[src/rtl/rf_wb_arbiter.sv]
// Round-robin writeback arbiter feeding the register file write port, with a
// per-register scoreboard of outstanding long-latency writes for hazard checks.
module rf_wb_arbiter #(
    parameter int DW   = 32,
    parameter int NREG = 32
) (
    input  logic          clk,
    input  logic          rst,
    input  logic          req0_valid,
    input  logic [4:0]    req0_rd,
    input  logic [DW-1:0] req0_data,
    output logic          req0_ready,
    input  logic          req1_valid,
    input  logic [4:0]    req1_rd,
    input  logic [DW-1:0] req1_data,
    output logic          req1_ready,
    input  logic          sb_set,
    input  logic [4:0]    sb_set_rd,
    input  logic [4:0]    rs1,
    input  logic [4:0]    rs2,
    output logic          rs1_busy,
    output logic          rs2_busy,
    output logic          rf_wen,
    output logic [4:0]    rf_rd,
    output logic [DW-1:0] rf_result
);

    logic            rr_ptr;
    logic            grant0;
    logic            grant1;
    logic [4:0]      win_rd;
    logic [DW-1:0]   win_data;
    logic [NREG-1:0] sb;
    logic [NREG-1:0] sb_next;

    always_comb begin
        grant0   = req0_valid && (!req1_valid || !rr_ptr);
        grant1   = req1_valid && (!req0_valid || rr_ptr);
        win_rd   = grant1 ? req1_rd : req0_rd;
        win_data = grant1 ? req1_data : req0_data;
    end

    assign req0_ready = grant0;
    assign req1_ready = grant1;

    // Pointer only moves on contention, handing priority to the loser.
    always_ff @(posedge clk or posedge rst) begin
        if (rst) begin
            rr_ptr <= 1'b0;
        end else if (req0_valid && req1_valid) begin
            rr_ptr <= grant0;
        end
    end

    always_ff @(posedge clk or posedge rst) begin
        if (rst) begin
            rf_wen    <= 1'b0;
            rf_rd     <= '0;
            rf_result <= '0;
        end else if (grant0 || grant1) begin
            rf_wen    <= (win_rd != 5'd0);
            rf_rd     <= win_rd;
            rf_result <= win_data;
        end else begin
            rf_wen    <= 1'b0;
        end
    end

    // Set is applied after clear so a fresh issue to the committing rd stays busy.
    always_comb begin
        sb_next = sb;
        if (rf_wen) begin
            sb_next[rf_rd] = 1'b0;
        end
        if (sb_set && (sb_set_rd != 5'd0)) begin
            sb_next[sb_set_rd] = 1'b1;
        end
        sb_next[0] = 1'b0;
    end

    always_ff @(posedge clk or posedge rst) begin
        if (rst) begin
            sb <= '0;
        end else begin
            sb <= sb_next;
        end
    end

    assign rs1_busy = sb[rs1];
    assign rs2_busy = sb[rs2];

endmodule

[config.mk]
export PLATFORM = asap7
export DESIGN_NAME = rf_wb_arbiter
export DESIGN_NICKNAME = d
export VERILOG_FILES = /design/src/rtl/rf_wb_arbiter.sv
export SDC_FILE = /design/constraint.sdc
export NUM_CORES = 1
export LEC_CHECK = 0
export BUFFER_PORTS_ARGS = -buffer_cell BUFx4_ASAP7_75t_R
export CELL_PAD_IN_SITES_DETAIL_PLACEMENT = 0
export CELL_PAD_IN_SITES_GLOBAL_PLACEMENT = 1
export CORE_MARGIN = 2
export CORE_UTILIZATION = 35
export CORNER = BC
export CTS_CLUSTER_SIZE = 40
export DETAILED_ROUTE_END_ITERATION = 10
export PLACE_DENSITY_LB_ADDON = 0.3
export SLEW_MARGIN = 0
export SYNTH_ARGS = -nofsm -noshare
export SYNTH_HDL_FRONTEND = slang
export SYNTH_SLANG_ARGS = --single-unit
[constraint.sdc]
# times in ps, capacitances in fF
create_clock -name clk -period 290 [get_ports clk]
set_clock_uncertainty 20 [all_clocks]
set_input_delay 58 -clock clk [delete_from_list [all_inputs] [get_ports clk]]
set_output_delay 58 -clock clk [all_outputs]
set_load 0.5 [all_outputs]
==> impl_metrics.yaml, run 1 <==
run_status:
  status: "complete, but fails checks"
  violations: "negative setup slack"
grt:
  grt_max_degree: 41
  grt_pass1_wl_um: 2924
  grt_overflow_total: 0
  grt_pass1_vias: 5485
  grt_usage: 0.07527
power:
  intPower_mw: 1.104
  netSwitchingPower_uw: 583.7
  leakagePower_nw: 42.76
  switching_share: 0.3458
  power_mw: 1.688
  pwr-share-comb: 0.447
  clock_power_share: 0.167
  seq_power_share: 0.386
  max-vdd-ir-drop_v: 0.004246
  powerDensity_nw_per_um2: 19660
drt:
  drtIter0Drc: 177
  drt-m2-wl_um: 621
  drtPass1Iterations: 4
  m3_length_um: 864
  num_vias: 5748
  wl_per_cell_um: 2.341
  drtAntennaViolNets: 0
  drc: 0
  wl_m4_um: 282
  avgViaCountPerCell: 7.018
  drt-total-wl_um: 1917
setup_path:
  critical-path-slowest-cell: "DFFASRHQNx1"
  worstSetupPathType: "flip-flop to output pin"
  crit_path_start_kind: "flip-flop"
  slowest_delay_ps: 51
  path_max_fanout: 3
  worstSetupEndpointType: "output pin"
  crit_required_ps: 212
  crit_path_cell_trace: "BUFx3 > NOR2x1 > AO21x1 > AO32x1 > OR5x1 > AND4x1 > BUFx4f"
  cp.arrival_ps: 213
finish:
  area_growth_syn_to_layout_pct: 31.39
  diodes: 0
  final_common_cell: "BUFx4"
  final_cell_count_no_fill: 819
  final_cell_mix: "BUFx4, AO21x1, INVx1"
  layout-drive-gt1-share: 0.3408
  nFillCells: 990
  fin_nets: 809
  finalInstanceArea_um2: 85.86
clock_network:
  cts.sinks: 70
  cts.clk_slew.worst_paths_ps: 17
  cts_tree: "built"
  cts_buffer_depth: 2
  numCtsBuffers: 9
  hold_buffers: 0
  ctsHtreeMaxLevel: 3
  clock_latency_ps: 47
  clock_tree.root_cell: "BUFx4"
synthesis:
  synth-seq-cells: 70
  synth-seq-area-share: 0.4061
  synthesis.area_um2: 65.35
  yosys_warnings: 1
  yosysTopAreaCell: "DFFASRHQNx1"
  synthTopCellsByArea: "DFFASRHQNx1, AO21x1, AO32x1"
  synthDistinctLibCells: 26
  netlist_instances: 517
  synth_top_area_frac: 0.4061
  avgSynthCellArea_um2: 0.1264
sta:
  tightest_slew_ps: 93.25
  hold_viol_final: 0
  hold_ws_ps: 7.718
  finalMaxSlewViolations: 0
  max_clock_freq_ghz: 3.433
  fin_crit_sh: 1.004
  period_needed_ps: 291.3
  slew_headroom: 0.7086
  rsz0062_at_grt: "yes"
  setup_slack_ps: -1.262
  setup-violations-final: 2
placement:
  io_buffers: 135
  dp_slack_ps: -2.030
  routabilityCongestion: 0.5965
  dp_hpwl_um: 1506
  placedCellCount: 797
  placed_area_um2: 83.31
worst_hold_path:
  holdCritPathClass: "input pin to flip-flop"
floorplanning:
  die_w_um: 17.66
  chipHeight_um: 17.66
  dieArea_um2: 312.0
  core-area_um2: 183.7
  rows: 50
  io_pins: 136
  initial_core_util: 0.3557
run:
  cap_violations: 0
registers in the layout, summed over array words and instances (netlist names):
register	count
rr_ptr	1
rf_result	32
rf_rd	5
sb	31
rf_wen	1
timing repair:
action | 4_1_cts | 5_1_grt
endpoints found under the setup margin | 2 | 2
gates resized for setup | 3 | 0
pin swaps | 10 | 3
setup buffers | 6 | 1
Yosys cell counts:
master and count:
INVx1 76, OAI22x1 3, OAI21x1 25, NOR2x1 7, NOR2x2 1, BUFx12f 1, BUFx3 3, AO32x1 41
OR4x1 3, AO221x1 1, OR3x1 15, INVx2 1, AND4x1 4, AND2x2 47, XNOR2x2 1, AO21x1 113
AND3x1 13, AOI21x1 4, DFFASRHQNx1 70, TIEHIx1 1, OA21x2 4, NAND2x1 25, OA211x2 21, OR5x1 5
BUFx6f 1, BUFx2 31
metrics by stage:
step / utilization / setup TNS, ps
4_1_cts: 0.4669 / -3.522
6_report: 0.4674 / -1.384
2_1_floorplan: - / 0
3_5_place_dp: 0.4535 / -2.030
3_3_place_gp: 0.4535 / -1.283
5_1_grt: 0.4674 / -15.93
power groups by stage:
stage | sequential, mW | combinational [mW] | clock [mW]
finish | 0.651 | 0.754 | 0.282
CTS | 0.651 | 0.752 | 0.287
global placement | 0.665 | 0.712 | 0
floorplan | 0.638 | 0.525 | 0
detailed placement | 0.666 | 0.720 | 0
global route | 0.659 | 0.789 | 0.298
final timing paths:
check                        startpoint            end  slack (ps)  cells past startpoint
min reg2reg                       sb[2]          sb[2]          25                      1
min                        req0_data[0]   rf_result[0]           8                      2
min in group asynchronous           rst  rf_result[18]          17                      3
max in group asynchronous           rst         sb[30]         204                      3
max reg2reg                      rr_ptr   rf_result[4]         109                      4
max                              sb[20]       rs2_busy          -1                      7
cells by family after synthesis:
family | after synthesis | share of synthesized area
xor+xnor | 1 | 0.002454
other cells | 1 | 0.0006693
flops | 70 | 0.4061
buf+inv | 113 | 0.09661
simple gates | 120 | 0.1653
compound gates | 212 | 0.3289
area by class of cell:
class	instances	area, µm²	share of cell area
clock inverter	2	0.1458	0.001698
clock buffer	13	1.735	0.02021
multi-input combinational	333	32.46	0.3780
tap	100	2.916	0.03396
inverter	77	3.397	0.03957
tie	70	3.062	0.03566
timing repair buffer	154	15.62	0.1819
sequential	70	26.54	0.3091
per-layer routing:
layer	up-vias	track usage	share of wire
M1	2142	-	-
M2	3080	0.1423	0.32
M3	413	0.1403	0.45
M4	113	0.04933	0.15
M5	0	0.04073	0.078
M6	0	0	0
M7	-	0	0
worst max-delay path: cells and delay by family, from the launching register on:
kind,cells,cell delay (ps)
AOI/OAI and AO/OA,2,38
buffers and inverters,2,30
DFF,1,51
and+or+nand+nor,3,47
Note: power is estimated with default switching activity, not from simulation.
==> run 2: changes to the inputs <==
CTS_BUF_LIST = BUFx8_ASAP7_75t_R   (was default)
==> run 2 against run 1 <==
- the run now ends clean
- sequential power grew 0.6%
- first-iteration DRC count grew 16%
- flip-flop and latch count is the same
- via count grew 0.37%
- utilization is essentially flat
- combinational power shrank 2%
- worst hold slack gained 7.4 ps
- clock power grew 10%
- final cell count shrank 0.37%
- clock-buffer cell count shrank 2
- register-to-register slack is essentially flat
- sequential share of layout area is essentially flat
- critical path type unchanged
- highest routed layer unchanged
==> impl_metrics.yaml, run 2 (same netlist as run 1, synthesis figures left out) <==
worst_hold_path:
  holdCritPathClass: "input pin to flip-flop"
  min_path_cells: 2
sta:
  rsz0062_at_grt: "yes"
  setup-violations-final: 0
  fin_crit_sh: 0.9905
  tightest_slew_ps: 95.82
  period_needed_ps: 287.2
  finalMaxSlewViolations: 0
  slew_headroom: 0.7006
  hold_ws_ps: 15.08
  max_clock_freq_ghz: 3.481
  setup_slack_ps: 2.753
  hold_viol_final: 0
grt:
  grt_overflow_total: 0
  grt_pass1_wl_um: 2918
  grt_usage: 0.07516
  grt_max_degree: 41
  grt_pass1_vias: 5482
setup_path:
  cp.arrival_ps: 209
  path_max_fanout: 3
  crit_path_start_kind: "flip-flop"
  crit_required_ps: 212
  worstSetupPathType: "flip-flop to output pin"
  worstSetupEndpointType: "output pin"
  rr_worst_depth: 4
placement:
  dp_hpwl_um: 1506
  dp_slack_ps: -2.030
  placed_area_um2: 83.31
  routabilityCongestion: 0.5965
  io_buffers: 135
clock_network:
  cts.clk_slew.worst_paths_ps: 12
  hold_buffers: 0
  clock_tree.root_cell: "BUFx8"
  cts.sinks: 70
  cts_buffer_depth: 2
  cts_tree: "built"
  clock_latency_ps: 41
  ctsHtreeMaxLevel: 3
  numCtsBuffers: 9
floorplanning:
  die_w_um: 17.66
  io_pins: 136
  initial_core_util: 0.3557
  rows: 50
  dieArea_um2: 312.0
  core-area_um2: 183.7
  chipHeight_um: 17.66
drt:
  drt-m2-wl_um: 622
  wl_m4_um: 284
  drtIter0Drc: 206
  drtPass1Iterations: 4
  drt-total-wl_um: 1920
  avgViaCountPerCell: 7.070
  wl_per_cell_um: 2.353
  drc: 0
  topRoutingLayerUsed: "M5"
  drtAntennaViolNets: 0
  num_vias: 5769
  m3_length_um: 869
finish:
  layout-drive-gt1-share: 0.3380
  area_growth_syn_to_layout_pct: 31.48
  diodes: 0
  largest_register: "rf_result"
  fin_nets: 806
  postLayoutCoreUtil: 0.4677
  finalInstanceArea_um2: 85.92
  final_common_cell: "BUFx4"
  largest_reg_flops: 32
  reg.largest.list: "rf_result (32), sb (31), rf_rd (5)"
  final_cell_mix: "BUFx4, AO21x1, INVx1"
run:
  cap_violations: 0
run_status:
  status: "completed"
power:
  powerDensity_nw_per_um2: 19840
  max-vdd-ir-drop_v: 0.004323
  power_mw: 1.705
  leakagePower_nw: 42.87
==> run 2: cell types whose count changed in the layout (fill, tap and decap cells not counted) <==
cell	before	now
BUFx12	2	0
BUFx3	17	14
BUFx4	142	133
BUFx8	2	11
INVx2	2	3
INVx3	2	3
==> run 2: worst paths after layout <==
path                               from  slack [ps]       endpoint
min in group asynchronous           rst          25  rf_result[18]
max                              sb[20]           3       rs2_busy
max reg2reg                      rr_ptr         108   rf_result[1]
min                        req0_data[0]          15   rf_result[0]
min reg2reg                       sb[2]          25          sb[2]
max in group asynchronous           rst         196         sb[21]
==> run 2: final cells by class <==
class | instances | area [µm²]
Clock buffer | 11 | 1.925
Clock inverter | 4 | 0.2624
Fill cell | 996 | 97.79
Inverter | 77 | 3.412
Multi-Input combinational cell | 333 | 32.46
Sequential cell | 70 | 26.54
Tap cell | 100 | 2.916
Tie cell | 70 | 3.062
Timing Repair Buffer | 151 | 15.35
==> run 2: critical path, stage by stage, from the launching register on <==
cell and delay, ps:
DFFASRHQNx1 50, BUFx3 18, NOR2x1 8, AO21x1 16, AO32x1 23, OR5x1 29
AND4x1 14, BUFx4f 12
==> run 2: metal layers <==
metal | GRT usage | vias to the layer above
M5 | 0.04086 | 0
M4 | 0.04869 | 110
M7 | 0 | -
M2 | 0.1417 | 3110
M1 | - | 2136
M3 | 0.1407 | 413
M6 | 0 | 0
==> run 2: repair_timing <==
action                     CTS  global route
setup endpoints to repair    1             2
pin swaps                    8             5
setup buffers                3             1
gates resized for setup      1             3
==> run 2: where the power goes <==
| group | leakage (nW) | switching [mW] | internal, mW | total (mW) |
|---|---|---|---|---|
| Combinational | 32.7 | 0.333 | 0.406 | 0.739 |
| Sequential | 8.29 | 0.119 | 0.537 | 0.655 |
| Clock | 1.84 | 0.134 | 0.176 | 0.311 |
| Total | 42.9 | 0.586 | 1.12 | 1.71 |
==> run 2: per-stage QoR <==
step / cells / TNS [ps]
floorplan: 586 / 0
global placement: 797 / -1.283
detailed placement: 797 / -2.030
CTS: 815 / 0
global route: 816 / -3.596
finish: 816 / 0
